<file path="src/rtl/cipher_seq_ctrl.sv">
// cipher_seq_ctrl
// Sequencer for the cipher datapath. Captures one block and key, starts
// key expansion (with a timeout), then steps the round datapath through
// NUM_ROUNDS rounds in encrypt (ascending) or decrypt (descending) order.
// Optional key-wrap: after an operation, re-runs the rounds on the session
// key under the master key. Enabled by defining CSC_KEY_WRAP_EN; otherwise
// key_op/mk_key are ignored and key_done stays 0.
//
// Ports:
//   clk, rst            clock, synchronous active-high reset
//   start_op, ed_sel    start request and mode (1 = encrypt), sampled in IDLE
//   key_op              key-wrap request, sampled in DONE
//   key_expanded        key schedule ready (level)
//   r_ready             round datapath ready (level)
//   data_in, key_in     block and session key
//   mk_key              master key used by the wrap phase
//   e_data, e_key       registered block/key presented downstream
//   dec_mode            1 while a decrypt operation is active
//   start_key_exp       1-cycle pulse starting key expansion
//   round_en, round_idx round strobe and current round index
//   busy                high whenever not IDLE
//   en_done, key_done   completion pulses (key_done only on wrap phase)
//   err                 1-cycle pulse on key-expansion timeout
module cipher_seq_ctrl #(
  parameter int DATA_W      = 128,
  parameter int KEY_W       = 128,
  parameter int NUM_ROUNDS  = 10,
  parameter int EXP_TIMEOUT = 64
) (
  input  logic              clk,
  input  logic              rst,
  input  logic              start_op,
  input  logic              ed_sel,
  input  logic              key_op,
  input  logic              key_expanded,
  input  logic              r_ready,
  input  logic [DATA_W-1:0] data_in,
  input  logic [KEY_W-1:0]  key_in,
  input  logic [KEY_W-1:0]  mk_key,
  output logic [DATA_W-1:0] e_data,
  output logic [KEY_W-1:0]  e_key,
  output logic              dec_mode,
  output logic              start_key_exp,
  output logic              round_en,
  output logic [7:0]        round_idx,
  output logic              busy,
  output logic              en_done,
  output logic              key_done,
  output logic              err
);

  typedef enum logic [2:0] {
    S_IDLE, S_LOAD, S_KEY_EXP, S_WAIT_RDY, S_ROUND, S_DONE, S_KW_LOAD, S_ERR
  } state_t;

  localparam logic [15:0] TIMEOUT    = 16'(EXP_TIMEOUT);
  localparam logic [7:0]  LAST_ROUND = 8'(NUM_ROUNDS - 1);

  state_t      state;
  logic [15:0] exp_cnt;
  logic [7:0]  round_cnt;
  logic        wrap;       // current phase is a key-wrap phase
  logic        wrap_req;

`ifdef CSC_KEY_WRAP_EN
  // Only one wrap phase per operation: a wrap DONE never chains again.
  assign wrap_req = key_op & ~wrap;
`else
  assign wrap_req = 1'b0;
  logic unused_wrap_inputs;
  assign unused_wrap_inputs = ^{key_op, mk_key};
`endif

  always_ff @(posedge clk) begin
    if (rst) begin
      state         <= S_IDLE;
      exp_cnt       <= '0;
      round_cnt     <= '0;
      wrap          <= 1'b0;
      e_data        <= '0;
      e_key         <= '0;
      dec_mode      <= 1'b0;
      start_key_exp <= 1'b0;
      round_en      <= 1'b0;
      round_idx     <= '0;
      busy          <= 1'b0;
      en_done       <= 1'b0;
      key_done      <= 1'b0;
      err           <= 1'b0;
    end else begin
      // Pulse outputs default low; set only on the transition into a state.
      start_key_exp <= 1'b0;
      en_done       <= 1'b0;
      key_done      <= 1'b0;
      err           <= 1'b0;

      case (state)
        S_IDLE: begin
          if (start_op) begin
            dec_mode <= ~ed_sel;
            busy     <= 1'b1;
            state    <= S_LOAD;
          end
        end

        S_LOAD: begin
          e_data        <= data_in;
          e_key         <= key_in;
          exp_cnt       <= '0;
          start_key_exp <= 1'b1;
          state         <= S_KEY_EXP;
        end

        S_KEY_EXP: begin
          // key_expanded takes priority over a timeout in the same cycle.
          if (key_expanded) begin
            state <= S_WAIT_RDY;
          end else if (exp_cnt == TIMEOUT) begin
            err      <= 1'b1;
            e_data   <= '0;
            e_key    <= '0;
            dec_mode <= 1'b0;
            state    <= S_ERR;
          end else begin
            exp_cnt <= exp_cnt + 16'd1;
          end
        end

        S_WAIT_RDY: begin
          if (r_ready) begin
            round_en  <= 1'b1;
            round_cnt <= '0;
            round_idx <= dec_mode ? LAST_ROUND : 8'd0;
            state     <= S_ROUND;
          end
        end

        S_ROUND: begin
          if (round_cnt == LAST_ROUND) begin
            round_en  <= 1'b0;
            round_idx <= '0;
            en_done   <= 1'b1;
            key_done  <= wrap;
            state     <= S_DONE;
          end else begin
            round_cnt <= round_cnt + 8'd1;
            round_idx <= dec_mode ? round_idx - 8'd1 : round_idx + 8'd1;
          end
        end

        S_DONE: begin
          if (wrap_req) begin
            state <= S_KW_LOAD;
          end else begin
            wrap  <= 1'b0;
            busy  <= 1'b0;
            state <= S_IDLE;
          end
        end

`ifdef CSC_KEY_WRAP_EN
        S_KW_LOAD: begin
          e_data        <= DATA_W'(key_in);
          e_key         <= mk_key;
          dec_mode      <= 1'b0;
          wrap          <= 1'b1;
          exp_cnt       <= '0;
          start_key_exp <= 1'b1;
          state         <= S_KEY_EXP;
        end
`endif

        S_ERR: begin
          wrap  <= 1'b0;
          busy  <= 1'b0;
          state <= S_IDLE;
        end

        default: begin
          wrap  <= 1'b0;
          busy  <= 1'b0;
          state <= S_IDLE;
        end
      endcase
    end
  end

endmodule

</file>
<file path="config.mk">
export PLATFORM = ihp-sg13g2
export DESIGN_NAME = cipher_seq_ctrl
export DESIGN_NICKNAME = d
export VERILOG_FILES = /design/src/rtl/cipher_seq_ctrl.sv
export SDC_FILE = /design/constraint.sdc
export NUM_CORES = 1
export LEC_CHECK = 0
export BUFFER_PORTS_ARGS = -buffer_cell sg13g2_buf_2
export CAP_MARGIN = 10
export CORE_MARGIN = 18
export CORE_UTILIZATION = 44
export CTS_CLUSTER_DIAMETER = 200
export DETAILED_ROUTE_END_ITERATION = 8
export GPL_ROUTABILITY_DRIVEN = 0
export PLACE_DENSITY_LB_ADDON = 0.25
export SLEW_MARGIN = 20
export SYNTH_ARGS = -nofsm -noshare
export SYNTH_HDL_FRONTEND = slang
export SYNTH_SLANG_ARGS = --single-unit
</file>
<file path="constraint.sdc">
create_clock -name clk -period 1.2 [get_ports clk]
set_input_delay 0.24 -clock clk [delete_from_list [all_inputs] [get_ports clk]]
set_output_delay 0.24 -clock clk [all_outputs]
set_load 0.02 [all_outputs]
</file>
==> flow_summary.toml, run 1 <==
[hold_path]
holdPathStages = 3
hp-class = "input port to flip-flop"
min_from = "data_in[71]"
hold_end = "e_data[71]$_SDFFE_PP0P_"

[clock_network]
root_buffer = "buf_8"
htree_levels = 3
ctsLongestPathBuffers = 3
cts_tree = "done"
clk_pin_slew_ns = 0.03
cts_buffers = 47
clock-sinks = 297
clk_latency_ns = 0.30

[finish]
design_area_sq_mm = 0.0368
final_util = 0.667
diodes = 0
area_growth_syn_to_layout_pct = 50.3
drive_above_1_share = 0.309
nNetsFinal = 2847

[detailed_routing]
drt_pass1_iterations = 6
routed_wl_um = 67200
wl_per_cell_um = 27.3
drc = 0
via_per_inst = 5.33
ant_nets = 0
vias = 13090
drtIter0Drc = 735

[setup_path]
end_kind = "flip-flop"
max_stage_delay_ns = 0.23
crit_chain = "or4_1 > nor4_2 > nand3_1 > buf_2 > buf_16 > buf_16 > buf_16 > nand3_1 > a21oi_1"
crit_type = "flip-flop to flip-flop"
path_common_cell = "buf_16"
r2r_start = "exp_cnt[11]$_SDFFE_PP0P_"
cp_slowest_cell = "or4_1"
r2r_setup_slack_ns = -0.15
crit_fanout = 8
r2r_end = "e_data[17]$_SDFFE_PP0P_"
crit_required_ns = 1.37
r2r_cells = 9
cp_data_arrival_time_ns = 1.51
start_kind = "flip-flop"

[timing]
tns_ns = -20.93
setup_violations = 253
finalHoldViolCount = 0
holdWs_ns = 0.104
rsz0062_at_grt = "true"
slew_headroom = 0.901
worst_pin_slew_ns = 0.248
fmax_mhz = 743
clock_skew_ns = 0.00803
slew_viol_final = 0
fanout_violations = 0
fin_crit_ns = 1.35
post-route-period-util = 1.12
setup_slack_ns = -0.145

[die]
die_w_um = 272
die_area_sq_mm = 0.0740
start_util = 0.444
die_y_um = 272
core_area_sq_mm = 0.0552
ioPinCount = 662
rows = 62
tap-cell-count = 0

[logic_synthesis]
syn_inst = 1422
synth_cell_types = 36
synth_area_sq_mm = 0.0245
yosys_warnings = 1
synth_top_cell_area_share = 0.594
syn_avg_cell_area_sq_um = 17.2
yosys.area.top_type = "dfrbpq_1"
synth.area.top_cells = "dfrbpq_1, a21oi_1, nand3_1, nand2_1, buf_1"
ys_seq_elements = 297
ys_seq_area_frac = 0.594

[power_and_ir_drop]
finalPower_mw = 34.7
p_per_area_mw_per_mm2 = 941
leakage_nw = 1420
max-vdd-ir-drop_uv = 27700

[grt]
antenna_found_initial = 0
grt_pass1_vias = 13512
grt_pass1_wl_um = 97600
overflow = 0
grt_max_degree = 9
grt_util_all_layers = 0.113

[place]
io_buffer_count = 531
placed_area_sq_mm = 0.0333
hpwl_um = 54600

[flow_run]
maxCapViolCount = 0

[outcome]
failed_checks = "negative setup slack"
status = "finished with violations"
## Yosys cell counts
| library cell | count |
|---|---|
| a21o_1 | 3 |
| a21oi_1 | 276 |
| a221oi_1 | 1 |
| a22oi_1 | 6 |
| and2_1 | 10 |
| and3_1 | 3 |
| and4_1 | 1 |
| buf_1 | 68 |
| buf_16 | 1 |
| buf_2 | 37 |
| buf_4 | 30 |
| dfrbpq_1 | 297 |
| inv_1 | 8 |
| mux2_1 | 3 |
| nand2_1 | 276 |
| nand2b_1 | 5 |
| nand2b_2 | 1 |
| nand3_1 | 273 |
| nand3b_1 | 2 |
| nand4_1 | 13 |
| nor2_1 | 30 |
| nor2_2 | 2 |
| nor2b_1 | 9 |
| nor3_1 | 9 |
| nor3_2 | 1 |
| nor4_1 | 2 |
| nor4_2 | 2 |
| o21ai_1 | 23 |
| or2_1 | 6 |
| or3_1 | 3 |
| or3_2 | 1 |
| or4_1 | 5 |
| tiehi | 1 |
| tielo | 1 |
| xnor2_1 | 5 |
| xor2_1 | 8 |
## where the power goes
part           internal, mW  switching [mW]  total [mW]
logic                  4.14            5.20        9.34
registers              16.2           0.721        16.9
clock network          5.50            2.91        8.40
total                  25.8            8.83        34.7
## worst max-delay path by stage
stage	from	to	slack, ns	cells past startpoint
after global routing	exp_cnt[11]$_SDFFE_PP0P_	e_data[17]$_SDFFE_PP0P_	-0.23	9
final	exp_cnt[11]$_SDFFE_PP0P_	e_data[17]$_SDFFE_PP0P_	-0.15	9
after detailed placement	exp_cnt[7]$_SDFFE_PP0P_	e_data[70]$_SDFFE_PP0P_	-0.35	9
after floorplan	exp_cnt[0]$_SDFFE_PP0P_	exp_cnt[15]$_SDFFE_PP0P_	0.07	6
after global placement	exp_cnt[10]$_SDFFE_PP0P_	e_data[97]$_SDFFE_PP0P_	-0.15	8
after CTS	exp_cnt[12]$_SDFFE_PP0P_	e_data[70]$_SDFFE_PP0P_	-0.14	9
## layout make-up
class / count / area, sq um
Clock buffer: 50 / 2070
Clock inverter: 1 / 5.44
Fill cell: 2698 / 18400
Inverter: 8 / 43.5
Multi-Input combinational cell: 979 / 8700
Sequential cell: 297 / 14600
Tie cell: 298 / 2160
Timing Repair Buffer: 825 / 9290
## per-layer routing
| metal | up-vias | wire [um] | track usage |
|---|---|---|---|
| Metal1 | 6908 | - | - |
| Metal2 | 5908 | 36000 | 0.278 |
| Metal3 | 272 | 29000 | 0.178 |
| Metal4 | 2 | 2170 | 0.00616 |
| Metal5 | - | 6 | 0 |
## critical path: cells and delay by family (launching register included)
kind                   cells  cell delay (ns)
AOI/OAI and AO/OA          1             0.07
buffers and inverters      4             0.39
DFF                        1             0.17
and+or+nand+nor            4             0.58
## through the flow
step / cells / worst slack, ns
detailed placement: 2386 / -0.348
CTS: 2440 / -0.142
global placement: 2383 / -0.145
global route: 2458 / -0.227
floorplan: 1718 / 0.0701
finish: 2458 / -0.145
## what timing repair did
action	CTS	global route
gates resized for setup	28	110
setup buffers	5	19
pin swaps	5	292
setup endpoints to repair	258	287
hold buffers	0	0
## layout by cell type, fill, tap and decap left out, types with 3 or more instances in the layout
| cell | Yosys | routed |
|---|---|---|
| buf_4 | 30 | 18 |
| xor2_1 | 8 | 8 |
| nand2_1 | 276 | 273 |
| and2_1 | 10 | 10 |
| dfrbpq_2 | 0 | 4 |
| or3_1 | 3 | 3 |
| or2_1 | 6 | 6 |
| mux2_1 | 3 | 3 |
| nor2_2 | 2 | 3 |
| nand4_1 | 13 | 13 |
| buf_16 | 1 | 69 |
| nor2_1 | 30 | 29 |
| nor3_1 | 9 | 8 |
| nand3_1 | 273 | 273 |
| nand2b_1 | 5 | 4 |
| nor4_2 | 2 | 4 |
| tiehi | 1 | 297 |
| a21oi_1 | 276 | 266 |
| buf_8 | 0 | 75 |
| nand2_2 | 0 | 3 |
| a22oi_1 | 6 | 6 |
| buf_1 | 68 | 147 |
| xnor2_1 | 5 | 5 |
| dfrbpq_1 | 297 | 293 |
| nor2b_1 | 9 | 8 |
| inv_1 | 8 | 9 |
| or4_1 | 5 | 5 |
| buf_2 | 37 | 566 |
| a21oi_2 | 0 | 10 |
| o21ai_1 | 23 | 23 |
## state kept, by name, summed over array words and instances (netlist names), 3 cells and up
signal and cells:
e_key 128, round_idx 8, round_cnt 8, e_data 128
state 3, exp_cnt 16
## cells by family after synthesis
group,after synthesis,share of synthesized area
and+or+nand+nor,654,0.225
muxes,3,0.00222
DFF,297,0.594
AOI/OAI and AO/OA,309,0.115
other,2,0.000592
xor gates and xnor gates,13,0.00770
buffers and inverters,144,0.0552
(Power assumes the default switching activity.)
==> run 2, diff against run 1 <==
--- a/config.mk
+++ b/config.mk
@@ -8,7 +8,8 @@
 export BUFFER_PORTS_ARGS = -buffer_cell sg13g2_buf_2
 export CAP_MARGIN = 10
 export CORE_MARGIN = 18
-export CORE_UTILIZATION = 44
+export CORE_UTILIZATION = 45
+export CTS_BUF_LIST = sg13g2_buf_8
 export CTS_CLUSTER_DIAMETER = 200
 export DETAILED_ROUTE_END_ITERATION = 8
 export GPL_ROUTABILITY_DRIVEN = 0
==> flow_summary.toml, run 2 (synthesized netlist as in run 1, its figures left out) <==
[grt]
antenna_found_initial = 0
overflow = 0
grt_util_all_layers = 0.119
grt_pass1_vias = 13770
grt_pass1_wl_um = 101000
grt_max_degree = 9

[setup_path]
start_kind = "flip-flop"
path_delay_family = "simple AND/OR/NAND/NOR gates"
cp_slowest_cell = "or4_1"
end_kind = "flip-flop"
cp_data_arrival_time_ns = 1.43
crit_required_ns = 1.36
crit_start = "exp_cnt[10]$_SDFFE_PP0P_"
r2r_start = "exp_cnt[10]$_SDFFE_PP0P_"
crit_chain = "or4_1 > nor4_2 > nand3_1 > buf_4 > buf_16 > buf_16 > buf_16 > nand3_1 > a21oi_1"
crit_fanout = 8
r2r_cells = 9
crit_type = "flip-flop to flip-flop"
crit_buf_inv = 4
r2r_end = "e_data[28]$_SDFFE_PP0P_"
max_stage_delay_ns = 0.22
r2r_setup_slack_ns = -0.07
path_common_cell = "buf_16"

[clock_network]
ctsLongestPathBuffers = 3
htree_levels = 3
clk_pin_slew_ns = 0.03
hold_buffers = 0
root_buffer = "buf_8"
clock-sinks = 297
clk_latency_ns = 0.29
cts_tree = "done"
cts_buffers = 47

[detailed_routing]
wl_per_cell_um = 27.8
ant_nets = 0
vias = 13344
wl_metal3_um = 30000
routed_wl_um = 68200
drt_pass1_iterations = 5
drtIter0Drc = 674
drc = 0
highest_layer = "Metal5"
via_per_inst = 5.44
wl_metal2_um = 36300
wl_metal4_um = 1920

[finish]
top_regs = "e_data (128), e_key (128), exp_cnt (16)"
nNetsFinal = 2841
drive_above_1_share = 0.309
ff_latch_area_sq_mm = 0.0146
fill_cells = 2662
final_cell_mix = "buf_2, tiehi, dfrbpq_1"
finalNonFillerCells = 2452
diodes = 0
multi_input_area_sq_mm = 0.00871
final_util = 0.668
area_growth_syn_to_layout_pct = 46.4
layout_commonest_cell = "buf_2"

[die]
tap-cell-count = 0
die_area_sq_mm = 0.0726
die_y_um = 269
core_area_sq_mm = 0.0537
start_util = 0.457
rows = 61
ioPinCount = 662
die_w_um = 269

[flow_run]
maxCapViolCount = 0

[timing]
clock_skew_ns = 0.0114
setup_slack_ns = -0.0697
worst_pin_slew_ns = 0.212
post-route-period-util = 1.06
slew_headroom = 0.916
holdWs_ns = 0.123
fin_crit_ns = 1.27
setup_violations = 236
fanout_violations = 0
rsz0062_at_grt = "true"
finalHoldViolCount = 0
slew_viol_final = 0
fmax_mhz = 788

[place]
hpwl_um = 55200
dp.cells = 2381
io_buffer_count = 531

[power_and_ir_drop]
leakage_nw = 1350
p_per_area_mw_per_mm2 = 872
finalPower_mw = 31.3
max-vdd-ir-drop_uv = 17200

[hold_path]
min_from = "key_in[35]"
hp-class = "input port to flip-flop"
hold_end = "e_key[35]$_SDFFE_PP0P_"
holdPathStages = 3

[outcome]
failed_checks = "negative setup slack"
status = "finished with violations"
[run 2: cell types whose count changed in the layout (fill, tap and decap cells not counted), sizes merged]
cell	change
inv	+1
buf	-7
[run 2: stage by stage]
step | setup slack (ns) | setup TNS [ns] | cell area [sq um]
2_1_floorplan | 0.0701 | 0 | 26700
3_3_place_gp | -0.0696 | -4.59 | 32900
3_5_place_dp | -0.249 | -10.85 | 32900
4_1_cts | -0.0837 | -11.44 | 35200
5_1_grt | -0.148 | -26.85 | 35900
6_report | -0.0697 | -8.07 | 35900
[run 2: timing repair]
action / CTS / global route
setup buffers: 8 / 13
endpoints found under the hold margin: 0 / 0
gates resized for setup: 91 / 68
endpoints found under the setup margin: 225 / 291
pin swaps: 329 / 120
[run 2: report_power, final]
group          internal, mW  switching (mW)
registers              16.2           0.715
logic                  3.63            5.19
clock network          3.03            2.52
total                  22.8            8.43
[run 2: area by class of cell]
| cell class | count | area share |
|---|---|---|
| sequential | 297 | 0.406 |
| multi-input combinational | 979 | 0.243 |
| clock inverter | 2 | 0.000658 |
| timing repair buffer | 819 | 0.257 |
| inverter | 8 | 0.00121 |
| clock buffer | 49 | 0.0322 |
| tie | 298 | 0.0603 |
[run 2: how the worst max path moves through the flow]
stage                                     endpoint  cells past startpoint  slack, ns
final                      e_data[28]$_SDFFE_PP0P_                      9      -0.07
after global routing        e_key[58]$_SDFFE_PP0P_                      9      -0.15
after CTS                   e_key[29]$_SDFFE_PP0P_                      9      -0.08
after detailed placement  e_data[120]$_SDFFE_PP0P_                      9      -0.25
after global placement     e_data[44]$_SDFFE_PP0P_                      8      -0.07
after floorplan           exp_cnt[15]$_SDFFE_PP0P_                      6       0.07
[run 2: worst min-delay path, stage by stage]
cell and delay [ns]:
buf_2 0.06, nand2_1 0.03, a21oi_1 0.05
[run 2: per-layer routing]
metal	vias up	global-route usage
Metal5	-	0
Metal4	2	0.00184
Metal3	295	0.189
Metal2	6135	0.295
Metal1	6912	-
==> run 3, diff against run 2 <==
--- a/config.mk
+++ b/config.mk
@@ -9,7 +9,7 @@
 export CAP_MARGIN = 10
 export CORE_MARGIN = 18
 export CORE_UTILIZATION = 45
-export CTS_BUF_LIST = sg13g2_buf_8
+export CTS_BUF_LIST = sg13g2_buf_2
 export CTS_CLUSTER_DIAMETER = 200
 export DETAILED_ROUTE_END_ITERATION = 8
 export GPL_ROUTABILITY_DRIVEN = 0
==> flow_summary.toml, run 3 (synthesized netlist as in run 1, its figures left out) <==
[hold_path]
holdPathStages = 3
hold_end = "e_data[110]$_SDFFE_PP0P_"
hp-class = "input port to flip-flop"
min_from = "rst"

[clock_network]
htree_levels = 3
clk_pin_slew_ns = 0.10
root_buffer = "buf_2"
clk_latency_ns = 0.47
cts_tree = "done"
clock-sinks = 297
ctsLongestPathBuffers = 3
cts_buffers = 47

[power_and_ir_drop]
clockPowerShare = 0.105
max-vdd-ir-drop_uv = 12500
power.switching_mw = 8.66
p_sw_frac = 0.293
p_per_area_mw_per_mm2 = 763
power_frac_comb = 0.331
seqPwrFrac = 0.565
finalPower_mw = 29.6
p_int_mw = 20.9
leakage_nw = 1250

[timing]
rsz0062_at_grt = "true"
setup_violations = 220
slew_viol_final = 0
fin_crit_ns = 1.31
worst_pin_slew_ns = 0.226
fmax_mhz = 763
fanout_violations = 0
finalHoldViolCount = 0
slew_headroom = 0.910
holdWs_ns = 0.0897
post-route-period-util = 1.09
clock_skew_ns = 0.0352
setup_slack_ns = -0.110
tns_ns = -12.59

[outcome]
failed_checks = "negative setup slack"
status = "finished with violations"

[die]
ioPinCount = 662
die_w_um = 269
die_y_um = 269
core_area_sq_mm = 0.0537
rows = 61
die_area_sq_mm = 0.0726
start_util = 0.457
tap-cell-count = 0

[place]
placed_area_sq_mm = 0.0329
dpl_worst_slack_ns = -0.249
hpwl_um = 55200
dp.cells = 2381
io_buffer_count = 531

[finish]
area_growth_syn_to_layout_pct = 58.3
drive_above_1_share = 0.289
final_cell_mix = "buf_2, tiehi, dfrbpq_1"
design_area_sq_mm = 0.0388
finalNonFillerCells = 2719
nNetsFinal = 3108
final_util = 0.722
top_regs = "e_data (128), e_key (128), exp_cnt (16)"
diodes = 0
layout_commonest_cell = "buf_2"

[setup_path]
crit_type = "flip-flop to flip-flop"
start_kind = "flip-flop"
r2r_setup_slack_ns = -0.11
r2r_start = "exp_cnt[3]$_SDFFE_PP0P_"
cp_data_arrival_time_ns = 1.64
crit_required_ns = 1.53
end_kind = "flip-flop"
r2r_cells = 9
crit_fanout = 8
r2r_end = "e_key[77]$_SDFFE_PP0P_"

[detailed_routing]
via_per_inst = 5.69
vias = 15478
wl_metal3_um = 32300
wl_metal2_um = 42800
highest_layer = "Metal5"
drc = 0
routed_wl_um = 81100
wl_per_cell_um = 29.8
drt_pass1_iterations = 5
drtIter0Drc = 1307
wl_metal4_um = 5990
ant_nets = 0

[grt]
overflow = 0
grt_util_all_layers = 0.139
grt_max_degree = 9
grt_pass1_vias = 15361
grt_pass1_wl_um = 117000
antenna_found_initial = 1

[flow_run]
maxCapViolCount = 0
-- run 3: cell count changes in the layout (fill, tap and decap cells not counted), moves of 9 or more --
cell	change
buf_2	+53
buf_4	+9
buf_1	+9
dfrbpq_2	+13
a21oi_2	+14
dfrbpq_1	-13
buf_16	-28
buf_8	-35
a21oi_1	-14
dlygate4sd3_1	+259
-- run 3: final cells by class --
| cell class | instances | area, sq um |
|---|---|---|
| clock buffers | 49 | 445 |
| clock inverters | 2 | 23.6 |
| fillers | 2302 | 14900 |
| inverters | 8 | 45.4 |
| multi-input cells | 979 | 8780 |
| flip-flops and latches | 297 | 14600 |
| tie cells | 298 | 2160 |
| repair buffers | 1086 | 12700 |
-- run 3: critical path: stages, from the launching register on --
cell      delay (ns)
dfrbpq_1        0.21
nor4_1          0.21
and2_1          0.15
nand3_1         0.09
buf_4           0.11
buf_16          0.09
buf_4           0.09
buf_4           0.09
nand3_1         0.06
a21oi_1         0.09
-- run 3: worst max-delay path by stage --
| stage | cells past startpoint | to | startpoint |
|---|---|---|---|
| global placement | 8 | e_data[44]$_SDFFE_PP0P_ | exp_cnt[10]$_SDFFE_PP0P_ |
| CTS | 9 | e_key[7]$_SDFFE_PP0P_ | exp_cnt[13]$_SDFFE_PP0P_ |
| finish | 9 | e_key[77]$_SDFFE_PP0P_ | exp_cnt[3]$_SDFFE_PP0P_ |
| global route | 9 | e_key[77]$_SDFFE_PP0P_ | exp_cnt[10]$_SDFFE_PP0P_ |
| detailed placement | 9 | e_data[120]$_SDFFE_PP0P_ | state[0]$_SDFFE_PP0P_ |
| floorplan | 6 | exp_cnt[15]$_SDFFE_PP0P_ | exp_cnt[0]$_SDFFE_PP0P_ |
-- run 3: repair_timing --
item | CTS | global route
endpoints found under the setup margin | 255 | 301
hold buffers | 258 | 1
pin swaps | 30 | 177
endpoints found under the hold margin | 258 | 1
setup buffers | 7 | 25
resized for setup | 32 | 116
-- run 3: power by group through the flow --
stage          logic (mW)  clock network (mW)  registers (mW)
2_1_floorplan        3.37                   0            17.9
3_3_place_gp         8.26                   0            16.9
3_5_place_dp         8.42                   0            17.0
4_1_cts              9.03                3.06            16.6
5_1_grt              10.5                3.43            16.8
6_report             9.79                3.09            16.7
-- run 3: layer usage --
| layer | global-route usage | vias up |
|---|---|---|
| Metal2 | 0.361 | 7275 |
| Metal5 | 0 | - |
| Metal1 | - | 7417 |
| Metal4 | 0.0141 | 2 |
| Metal3 | 0.200 | 784 |
